--- config.mk ---
export PLATFORM = asap7
export DESIGN_NAME = pipeline_sequencer
export DESIGN_NICKNAME = d
export VERILOG_FILES = /design/src/rtl/pipeline_sequencer.sv
export SDC_FILE = /design/constraint.sdc
export NUM_CORES = 1
export LEC_CHECK = 0
export ABC_AREA = 0
export BUFFER_PORTS_ARGS = -buffer_cell BUFx2_ASAP7_75t_R
export CORE_MARGIN = 0.5
export CORE_UTILIZATION = 30
export CORNER = TC
export CTS_CLUSTER_DIAMETER = 40
export DETAILED_ROUTE_END_ITERATION = 16
export HOLD_SLACK_MARGIN = 12.0
export PLACE_DENSITY = 0.62
export SYNTH_ARGS = -nofsm -noshare
export SYNTH_HDL_FRONTEND = slang
export SYNTH_SLANG_ARGS = --single-unit
--- constraint.sdc ---
# times in ps, capacitances in fF
create_clock -name clk -period 950 [get_ports clk]
set_clock_uncertainty 10 [all_clocks]
set_input_delay 47.5 -clock clk [delete_from_list [all_inputs] [get_ports clk]]
set_output_delay 47.5 -clock clk [all_outputs]
set_load 3 [all_outputs]
--- src/rtl/pipeline_sequencer.sv ---
// Run/halt/single-step controller and load-use/branch hazard sequencer for the
// five-stage pipeline, with saturating cycle, stall and flush counters.
module pipeline_sequencer #(
  parameter int unsigned CNT_W = 16
) (
  input  logic             clk,
  input  logic             rst_n,
  input  logic             run_req,
  input  logic             halt_req,
  input  logic             step_req,
  input  logic             clear_cnt,
  input  logic             memread_ex,
  input  logic [4:0]       rt_ex,
  input  logic [4:0]       rs_id,
  input  logic [4:0]       rt_id,
  input  logic             branch_taken_mem,
  output logic             pipe_en,
  output logic             pc_write,
  output logic             if_id_write,
  output logic             id_ex_bubble,
  output logic             flush_if_id,
  output logic             flush_id_ex,
  output logic             flush_ex_mem,
  output logic [1:0]       state,
  output logic [CNT_W-1:0] cycle_cnt,
  output logic [CNT_W-1:0] stall_cnt,
  output logic [CNT_W-1:0] flush_cnt
);

  typedef enum logic [1:0] {
    StHalt = 2'b00,
    StRun  = 2'b01,
    StStep = 2'b10
  } state_e;

  state_e state_q, state_d;

  logic load_use;
  logic stall_ev;
  logic flush_ev;

  localparam logic [CNT_W-1:0] CntMax = '1;

  always_ff @(posedge clk or negedge rst_n) begin
    if (!rst_n) begin
      state_q <= StHalt;
    end else begin
      state_q <= state_d;
    end
  end

  always_comb begin
    state_d = state_q;
    unique case (state_q)
      StHalt: begin
        if (halt_req)      state_d = StHalt;
        else if (run_req)  state_d = StRun;
        else if (step_req) state_d = StStep;
      end
      StRun:   if (halt_req) state_d = StHalt;
      StStep:  state_d = StHalt;
      default: state_d = StHalt;
    endcase
  end

  assign load_use = memread_ex && (rt_ex != 5'd0) && ((rt_ex == rs_id) || (rt_ex == rt_id));

  always_comb begin
    pipe_en      = (state_q == StRun) || (state_q == StStep);
    pc_write     = 1'b0;
    if_id_write  = 1'b0;
    id_ex_bubble = 1'b0;
    flush_if_id  = 1'b0;
    flush_id_ex  = 1'b0;
    flush_ex_mem = 1'b0;
    if (pipe_en) begin
      // A taken branch discards the stalled instruction, so it beats load-use.
      if (branch_taken_mem) begin
        pc_write     = 1'b1;
        if_id_write  = 1'b1;
        flush_if_id  = 1'b1;
        flush_id_ex  = 1'b1;
        flush_ex_mem = 1'b1;
      end else if (load_use) begin
        id_ex_bubble = 1'b1;
      end else begin
        pc_write    = 1'b1;
        if_id_write = 1'b1;
      end
    end
  end

  assign stall_ev = pipe_en && !branch_taken_mem && load_use;
  assign flush_ev = pipe_en && branch_taken_mem;
  assign state    = state_q;

  always_ff @(posedge clk or negedge rst_n) begin
    if (!rst_n) begin
      cycle_cnt <= '0;
      stall_cnt <= '0;
      flush_cnt <= '0;
    end else if (clear_cnt) begin
      cycle_cnt <= '0;
      stall_cnt <= '0;
      flush_cnt <= '0;
    end else begin
      if (pipe_en && (cycle_cnt != CntMax)) cycle_cnt <= cycle_cnt + 1'b1;
      if (stall_ev && (stall_cnt != CntMax)) stall_cnt <= stall_cnt + 1'b1;
      if (flush_ev && (flush_cnt != CntMax)) flush_cnt <= flush_cnt + 1'b1;
    end
  end

endmodule

# Word-level counts from Yosys, hierarchy flattened
# Index checks and enable logic that the tools add are counted.
[totals] wordCells=52 output_inout_bits=57 regBits=50
[op_classes] n_eq_ne=9 mux=19 n_reduce_logical=17 add_sub_neg=3
[op_table] op="2-to-1 mux 16 bit" n=6
[op_table] op="adder 16 x 1 -> 16 bit (second input constant)" n=3
[op_table] op="inequality test 16 bit (second input constant)" n=3
[op_table] op="== test 5 bit" n=2
[op_table] op="logical AND 1 bit" n=8
[op_table] op="2-to-1 mux 1 bit" n=8
[op_table] op="2-to-1 mux 2 bit" n=4
[op_table] op="nonzero test 2 bit" n=3
[op_table] op="nonzero test 5 bit" n=1
[op_table] op="inequality test 4 bit (second input constant)" n=1
[op_table] op="case mux 2 bit (2 select lines)" n=1
[op_table] op="== test 2 x 1 -> 1 bit (second input constant)" n=1
[op_table] op="== test 2 bit (second input constant)" n=1
[op_table] op="logical NOT 2 bit" n=1
[op_table] op="logical OR 1 bit" n=2
[op_table] op="inequality test 2 bit (second input constant)" n=1
[op_table] op="AND reduction 2 bit" n=1
[op_table] op="logical NOT 1 bit" n=1

# Depth between registers and ports, before layout
# Gate-level depths: netlist of the first run.
[logic_depth] depth_word=7 mapped_depth=8 mapped_depth_nobuf=7

# Least setup slack after synthesis of the first run
# OpenSTA, ideal clock, no wires.
[synth_timing] kind="reg2reg" start="register cycle_cnt[1]" end="register cycle_cnt[15]" n_path_buf=0 arrival_ps=296.9 path_stages_with_launch=6 setup_slack_ps=614.5 path_cell_list="DFFASRHQNx1 OR5x1 OR4x2 OR4x2 OR3x1 AOI21x1"
[synth_via] elab_chain_len=3
[synth_rtl] element="start: declaration" line_no="25" source="output logic [CNT_W-1:0] cycle_cnt,"
[synth_rtl] element="start signal: assignment" line_no="107" source="if (pipe_en && (cycle_cnt != CntMax)) cycle_cnt <= cycle_cnt + 1'b1;"
[synth_rtl] element="adder 16 x 1 -> 16 bit or inequality test 16 bit (tied branches)" line_no="107"
[synth_rtl] element="2-to-1 mux 16 bit or logical AND 1 bit (tied branches)" line_no="107"
[synth_rtl] element="2-to-1 mux 16 bit or nonzero test 2 bit (tied branches)"
# Parallel ways exist; a longest one is shown, timed or not. The select of a mux whose other input is x is not followed.
# A chain may end at the register's enable or synchronous reset.

# Worst setup path after layout of the first run
[layout_timing] start="register state_q[1], in the netlist state[1]" end="output id_ex_bubble"
[layout_via] elab_chain_len=3
[layout_rtl] element="start: declaration" line_no="36" source="state_e state_q, state_d;"
[layout_rtl] element="start signal: assignment" line_no="46" source="state_q <= StHalt;"
[layout_rtl] element="start signal: assignment" line_no="48" source="state_q <= state_d;"
[layout_rtl] element="== test 2 x 1 -> 1 bit or == test 2 bit (tied branches)" line_no="69" source="pipe_en = (state_q == StRun) || (state_q == StStep);"
[layout_rtl] element="logical OR 1 bit *" line_no="69"
[layout_rtl] element="2-to-1 mux 1 bit *" line_no="76" source="if (pipe_en) begin"
[layout_rtl] element="end: declaration" line_no="20" source="output logic id_ex_bubble,"
# Every way passes the cells marked *; elsewhere a longest branch is shown, timed or not.

==> metrics list, run 1 <==
* Clock latency on the worst-skew pair: 58 ps
- Clock tree buffer depth: 2
- Core area: 148.3 sq um
- For this run, the top clock speed supported by timing is 2.310 GHz.
* Top layer reached by signal wires: M5
* Worst IR drop on VDD: 0.7756 mV
- Net Sw Power: approximately 0.00003 W
* Final net count: 468
* Number of synthesized register bits: 50
- The area growth from synthesis to layout is 22.74%.
* CTS buffer count: 5
- Post-detailed-route DRC marker count: 0
* Data arrival time of the worst path: 375 ps
- Worst-path maximum fanout: 16
- Num Clock Sinks: 50
- The floorplan step set the die height to roughly 13 um.
- Multi-input gate area: about 22 sq um
* Final std cells w/o fill: around 540
- Synth warn: 1
- In the final layout, the share of cells above drive strength 1 is 0.3610.
- Pin count of the biggest net entering global routing: 51
- Type of origin of the critical path: flop
* Antenna cells: 0
- The congestion estimate from routability-driven global placement came to between 0.5 and 0.6.
- Wire segments on M4 add up to about 95 um in the final route.
- In the finished design, the share of the clock period the worst path needs comes to 0.4557.
- Setup violations remaining at the end of the flow were counted as 0.
- The first detailed-routing pass ran for 6 iterations.
* Most common cell type on the critical path: INVx2_ASAP7_75t_R
- Worst setup path class: flop to primary output
- Distinct cell type count of the synthesized netlist: 30
* Post-cts sizing count: 0
- After technology mapping, the gate count stands at 324.
- The count of final max-slew check failures came to 0.
- Registers take between 15 and 20 sq um.
* Sequential share of power: 0.397
- Counting tap cells, the placed design contains a total of between 500 and 600 instances.
* Via count of the first global-routing pass: ~3.2k
* Placement row count: 45
- Clock tree from TritonCTS: built
* Core occupancy in the finished layout: 0.3752
* Die width: between 10 and 15 um
* Required time at the endpoint of the critical path: 893 ps
* Clock slew at reported path FFs: 28 ps
- Combinational group share of total power: 0.176
* Slew at the pin closest to its max-slew limit: approximately 240 ps
- Across every metal layer, demand over resource in global routing totals 0.06573.
* # Max-Cap Violations: 0
* Hold crit path type: input pin to flop
- Summing every instance area after synthesis gives 45.33 sq um.
- The final hold violation count came to 0.
* Wire length on M3: roughly 450 um
- Detail Placement HPWL: 705.6 um
* Worst hold slack after final layout: between 10 and 15 ps
- The layout has between 700 and 800 filler cells.
- Headroom to the max-slew limit: 0.2611
* Clock root buffer: BUFx4_ASAP7_75t_R
* Detailed Route Iter0 Violations: ~120
* Unrepaired setup endpoints after global routing: false
- Status: finished clean
- Power spread over the standard cell area amounts to 1608 nW/um^2.
- WL/cell: between 1.5 and 2 um
* Die area: ~180 sq um
- Leakage power summed over all cells: just over 40 nW
* Fin crit period: around 430 ps
- The worst setup path is captured at a primary output.
* Cell internal power dissipation: 0.00005935 W
- Sequential area share after synthesis: 0.4181
- The average instance in the mapped netlist occupies around 0.14 sq um.
* Routed wire length: between 900 and 1000 um
- In this run the remaining antenna-violating nets after routing total 0.
- Total negative slack for setup checks: 0 ps
- Overflow left after global routing: 0
* Total I/O pin count: 80
- The largest single stage delay on the critical path is between 70 and 80 ps.
* Routed M2 length: between 300 and 400 um
- The signal on the critical path passes through XNOR2x2, INVx2, AND4x1, OAI21x1, INVx2, BUFx2.
- Wire length of the first global-routing pass: 1507 um
- Number of input and output port buffers inserted: slightly below 80
* Avg Vias per Cell: 6.418
* Proportion of total power due to net switching: 0.3363
* Total number of vias: approximately 3.4k
- Clock Power Share: 0.427
- Crit-path slowest cell: DFFASRHQNx1_ASAP7_75t_R
* Max H-tree Level: 2
- For this configuration, the core starts out at a cell density of 0.3057.
## power by group through the flow
| stage | Clock, W | Combinational, W | Sequential (W) |
|---|---|---|---|
| floorplan | 0 | 0.0000113 | 0.0000364 |
| global placement | 0 | 0.0000156 | 0.0000367 |
| detailed placement | 0 | 0.0000156 | 0.0000368 |
| CTS | 0.0000392 | 0.0000159 | 0.0000356 |
| global route | 0.0000409 | 0.0000167 | 0.0000356 |
| finish | 0.0000382 | 0.0000157 | 0.0000356 |
## Yosys cell counts, drive strengths merged
cell | instances | area share
AO31 | 8 | 0.041
OR3 | 26 | 0.050
XNOR2 | 17 | 0.060
AOI21 | 4 | 0.010
AO21 | 15 | 0.029
TIEHI | 1 | 0.00096
DFFASRHQN | 50 | 0.42
NOR3 | 5 | 0.018
INV | 62 | 0.061
OA31 | 2 | 0.0096
BUF | 18 | 0.033
AND3 | 16 | 0.031
OR5 | 6 | 0.015
OR4 | 11 | 0.026
AND4 | 3 | 0.0068
AND2 | 8 | 0.017
OAI21 | 11 | 0.028
AOI211 | 4 | 0.015
NAND2 | 7 | 0.014
OA21 | 5 | 0.011
OA211 | 19 | 0.049
AND5 | 9 | 0.023
NOR2 | 13 | 0.025
OR2 | 4 | 0.0077
## cell type report
type,instances,area share
tie cells,50,0.03931
flip-flops and latches,50,0.3407
multi-input cells,193,0.3970
inverters,62,0.04953
repair buffers,83,0.1090
clock buffers,8,0.01730
well taps,90,0.04717
## worst max-delay path: cells and delay by family, from the launching register on
family	cells	cell delay, ps
AO/OA/AOI/OAI	1	38
XOR/XNOR	1	49
buffers and inverters	3	116
flip-flops	1	72
AND/OR/NAND/NOR	1	37
## kinds of logic (layout without fill, tap and decap cells)
family          after synthesis  after routing  synth area share
buf+inv                      80            153           0.09360
simple gates                108            108            0.2332
other cells                   1             50         0.0009649
xor+xnor                     17             17           0.06015
compound gates               68             68            0.1940
flops                        50             50            0.4181
## state kept, by name (all words and copies together), names as in the netlist
| signal | cells |
|---|---|
| stall_cnt | 16 |
| flush_cnt | 16 |
| cycle_cnt | 16 |
| state | 2 |
## through the flow
step                      setup slack (ps)  cell area [sq um]    power, W
after floorplan                      614.5              47.47  0.00004775
after global placement               591.0              54.46  0.00005228
after detailed placement             585.4              54.46  0.00005242
after CTS                            518.1              55.64  0.00009061
after global routing                 499.6              55.64  0.00009318
final                                517.1              55.64  0.00008948
## path summary, 6_finish.rpt
kind                                from  slack [ps]  cells past startpoint       endpoint
max                             state[1]         517                      6   id_ex_bubble
min                             halt_req          14                      3       state[0]
max reg2reg                     state[1]         577                      7   stall_cnt[5]
min reg2reg                flush_cnt[15]          51                      1  flush_cnt[15]
max in group asynchronous          rst_n         861                      1  flush_cnt[10]
min in group asynchronous          rst_n          15                      1  stall_cnt[10]
## layer usage
metal | vias up | track usage
M7 | - | 0
M6 | 0 | 0
M5 | 0 | 0.01802
M4 | 41 | 0.02446
M3 | 225 | 0.1282
M2 | 1871 | 0.1511
M1 | 1303 | -
## timing repair
action | CTS | global route
setup buffers | 0 | 0
hold buffers | 3 | 0
hold endpoints to repair | 2 | 0
## layout by cell type, fill, tap and decap left out, types with 2 or more instances in the layout
| cell | n |
|---|---|
| AOI21x1_ASAP7_75t_R | 4 |
| OA31x2_ASAP7_75t_R | 2 |
| BUFx4_ASAP7_75t_R | 5 |
| AND5x1_ASAP7_75t_R | 9 |
| OA21x2_ASAP7_75t_R | 5 |
| AO21x1_ASAP7_75t_R | 15 |
| AO31x2_ASAP7_75t_R | 8 |
| DFFASRHQNx1_ASAP7_75t_R | 50 |
| OAI21x1_ASAP7_75t_R | 11 |
| INVx2_ASAP7_75t_R | 3 |
| NOR2x1_ASAP7_75t_R | 13 |
| AND4x1_ASAP7_75t_R | 3 |
| OR4x2_ASAP7_75t_R | 3 |
| OR2x2_ASAP7_75t_R | 4 |
| OR5x1_ASAP7_75t_R | 6 |
| OR3x1_ASAP7_75t_R | 26 |
| TIEHIx1_ASAP7_75t_R | 50 |
| OR4x1_ASAP7_75t_R | 8 |
| AND3x1_ASAP7_75t_R | 15 |
| NAND2x1_ASAP7_75t_R | 7 |
| NOR3x1_ASAP7_75t_R | 5 |
| INVx1_ASAP7_75t_R | 59 |
| OA211x2_ASAP7_75t_R | 19 |
| AOI211x1_ASAP7_75t_R | 4 |
| XNOR2x2_ASAP7_75t_R | 17 |
| BUFx2_ASAP7_75t_R | 83 |
| AND2x2_ASAP7_75t_R | 7 |
(Power assumes the default switching activity.)
==> run 2: changes to the inputs <==
- ABC_AREA: 0 -> 1
- PLACE_DENSITY: 0.62 -> 0.61
- clock period: 950 -> 410 ps (I/O delays scaled with it)
==> metrics list, run 2 <==
- Status: finished clean
- Wire length on M3: 530 um
* Routed M2 length: 432 um
* Data arrival time of the worst path: 402 ps
* Clock root buffer: BUFx4_ASAP7_75t_R
- Distinct cell type count of the synthesized netlist: 32
- After detailed routing, the average wire length per cell comes to ~1.6 um.
* Antenna cells: 0
- For this run, the share of the core covered by cells in the final layout is 0.3679.
- Relative to the synthesized area, the layout overhead comes to 20.99%.
- Leaving out fill and tap cells, the most frequent cell in the layout is BUFx2_ASAP7_75t_R.
* Fraction of layout instances using a drive strength above 1: 0.2987
* Setup slack of the critical path after layout: approximately 55 ps
* Pin count of the biggest net entering global routing: approximately 50
- Largest area contributor in the netlist: DFFASRHQNx1_ASAP7_75t_R
- The clock drives 50 sinks.
- For this run, asynchronously set or reset flops after synthesis account for 1.000.
- Postcts setup bufs: 0
- Clock slew at reported path FFs: about 33 ps
- Wire length of the first global-routing pass: 1760 um
- CTS built an H-tree with a depth of 2.
* PD cells: about 3700 nW/um^2
- Worst-path maximum fanout: 15
- Setup repair after global routing left no endpoint under its margin.
* Clock latency on the worst-skew pair: 63 ps
- Slew at the pin closest to its max-slew limit: roughly 230 ps
* Type of origin of the critical path: flop
* Capturing element type of the critical path: flop
- Setup violations remaining at the end of the flow were counted as 0.
- The count of final max-slew check failures is 0.
- Once layout is done, the placed cells without fillers occupy around 67 sq um.
- Synthesis produced 414 cells.
* Number of synthesized register bits: 50
* Die width: 14.62 um
- The routed design could run at a clock period as short as around 360 ps.
- Largest registers: cycle_cnt (16), flush_cnt (16), stall_cnt (16)
- Die area: approximately 210 sq um
* Final hold viol count: 0
- Post-detailed-route DRC marker count: 0
* Total negative slack for setup checks: 0 ps
* Detailed Route Iter0 Violations: 44
- The floorplan step set the die height to 14.62 um.
- After floorplanning, the core was divided into 50 placement rows.
- The share of synthesized area in the top cell type comes to 0.3407.
* Worst setup path class: flop to flop
- In this run, post-CTS repair resized a total of 0 instances.
- Once detail routing completed, the nets flagged for antenna violations numbered 0.
- Max-cap violations in this run came to 0.
- Timing would allow up to 2.814 GHz.
* Mean area per synthesized cell: approximately 0.13 sq um
* Leading cell type by number of instances after synthesis: INVx1_ASAP7_75t_R
- Placed inst area: 65.57 sq um
- Overall Global Routing Usage: 0.06428
- Final net count: between 500 and 600
- Using the TritonRoute via totals, the vias-per-cell ratio works out to between 5 and 6.
- TritonCTS built the clock tree.
- Across the VDD grid, the largest voltage drop is around 1.3 mV.
- Leaving out fill and tap cells, the most frequent cells in the layout are BUFx2_ASAP7_75t_R (89), INVx1_ASAP7_75t_R (61), NOR2x1_ASAP7_75t_R (54).
- Core area: around 180 sq um
- Most common library cells after synthesis: INVx1_ASAP7_75t_R (61), NOR2x1_ASAP7_75t_R (54), NAND2x1_ASAP7_75t_R (53)
- Headroom to the max-slew limit: 0.2685
- The routed layout has between 3k and 4k vias.
* Via count of the first global-routing pass: 3753
- Required time at the endpoint of the critical path: approximately 460 ps
* Total I/O pin count: 80
- Hold crit path type: input pin to asynchronous set/reset pin
* Post-placement worst setup slack: between 50 and 60 ps
- For this run, the number of Yosys warnings is 1.
* Share of the clock period used by the worst path: 0.8667
- Top area cells in the synthesized netlist: DFFASRHQNx1_ASAP7_75t_R (34%), NOR2x1_ASAP7_75t_R (8.5%), NAND2x1_ASAP7_75t_R (8.3%), OAI21x1_ASAP7_75t_R (8.0%), NAND3x1_ASAP7_75t_R (7.2%)
- Input and output buffers added on the ports amount to 79.
- Sequential area share after synthesis: 0.3407
- The clock passes through at most 2 buffers.
- Weighted congestion at the end of routability-driven global placement: ~0.55
- Overflow left after global routing: 0
- Detail Placement HPWL: 789.4 um
* Combined area of all synthesized cells: between 50 and 60 sq um
* Worst hold slack after final layout: ~9.6 ps
* Leakage power summed over all cells: about 48 nW
- The pre-antenna-repair detailed-routing pass consisted of 2 iterations.
- The initial utilization of the core area, before any placement, comes to 0.3041.
* Main flop type after synthesis: DFFASRHQNx1_ASAP7_75t_R
- The routed design has 1068 um of wire.
- Detailed-routed wire length on M4: around 80 um
- Buffers inserted during clock tree synthesis total 5.
-- run 2: cell types whose count changed in the layout (fill, tap and decap cells not counted), moves of 9 or more --
| cell | previous run | this run |
|---|---|---|
| OR3x1_ASAP7_75t_R | 26 | 3 |
| NOR2x1_ASAP7_75t_R | 13 | 54 |
| OAI21x1_ASAP7_75t_R | 11 | 38 |
| XOR2x2_ASAP7_75t_R | 0 | 23 |
| NAND2x1_ASAP7_75t_R | 7 | 53 |
| AOI21x1_ASAP7_75t_R | 4 | 27 |
| AND3x1_ASAP7_75t_R | 15 | 6 |
| OA211x2_ASAP7_75t_R | 19 | 1 |
| NAND3x1_ASAP7_75t_R | 0 | 25 |
-- run 2: routing by layer --
metal	part of all wire	GRT usage	vias to the layer above
M7	0	0	-
M6	0	0	0
M5	0.023	0.01588	0
M4	0.075	0.02535	33
M3	0.50	0.1288	138
M2	0.40	0.1433	2079
M1	-	-	1504
-- run 2: worst paths after layout --
check                           cells after the start  slack, ps            end     startpoint
worst min register to register                      1         48  stall_cnt[15]  stall_cnt[15]
worst max-delay path                                6         55   cycle_cnt[7]   cycle_cnt[0]
max in group asynchronous                           2        338   cycle_cnt[2]          rst_n
min in group clk                                    5         17       state[1]       step_req
worst max register to register                      6         55   cycle_cnt[7]   cycle_cnt[0]
worst min-delay path                                2         10  flush_cnt[13]          rst_n
-- run 2: area by class of cell --
type / instances / area [sq um]
fill: 894 / 115.7
multi-input combinational: 277 / 31.97
sequential: 50 / 18.95
timing repair buffer: 93 / 6.955
inverter: 71 / 3.310
tap: 100 / 2.916
tie: 50 / 2.187
clock buffer: 5 / 0.5103
clock inverter: 3 / 0.5103
-- run 2: where the power goes --
| part | switching [W] | leakage (nW) | internal [W] | total, W |
|---|---|---|---|---|
| sequential | 0.00000741 | 7.09 | 0.0000858 | 0.0000932 |
| combinational | 0.0000446 | 40.5 | 0.0000264 | 0.0000710 |
| clock | 0.0000553 | 0.952 | 0.0000269 | 0.0000822 |
-- run 2: through the flow --
| stage | total power (W) | instances |
|---|---|---|
| 3_5_place_dp | 0.0001665 | 631 |
| 5_1_grt | 0.0002582 | 649 |
| 6_report | 0.0002464 | 649 |
| 2_1_floorplan | 0.0001524 | 463 |
| 4_1_cts | 0.0002503 | 649 |
| 3_3_place_gp | 0.0001657 | 631 |
-- run 2: logic make-up (layout without fill, tap and decap cells) --
group / Yosys count / count (layout) / share of synthesized area
XOR/XNOR: 33 / 33 / 0.09513
AO/OA/AOI/OAI: 80 / 80 / 0.1633
buffers and inverters: 86 / 172 / 0.08386
flip-flops: 50 / 50 / 0.3407
other: 1 / 50 / 0.0007862
AND/OR/NAND/NOR: 164 / 164 / 0.3163
-- run 2: worst max-delay path, cell delays in order (launching register included) --
cell and delay [ps]:
DFFASRHQNx1_ASAP7_75t_R 82, OR4x1_ASAP7_75t_R 53, NOR2x1_ASAP7_75t_R 30, NAND3x1_ASAP7_75t_R 27, OAI21x1_ASAP7_75t_R 77, AND2x2_ASAP7_75t_R 55, OAI21x1_ASAP7_75t_R 12
-- run 2: timing repair --
| action | CTS | global route |
|---|---|---|
| hold buffers | 10 | 0 |
| endpoints found under the setup margin | 0 | 0 |
| hold endpoints to repair | 71 | 0 |
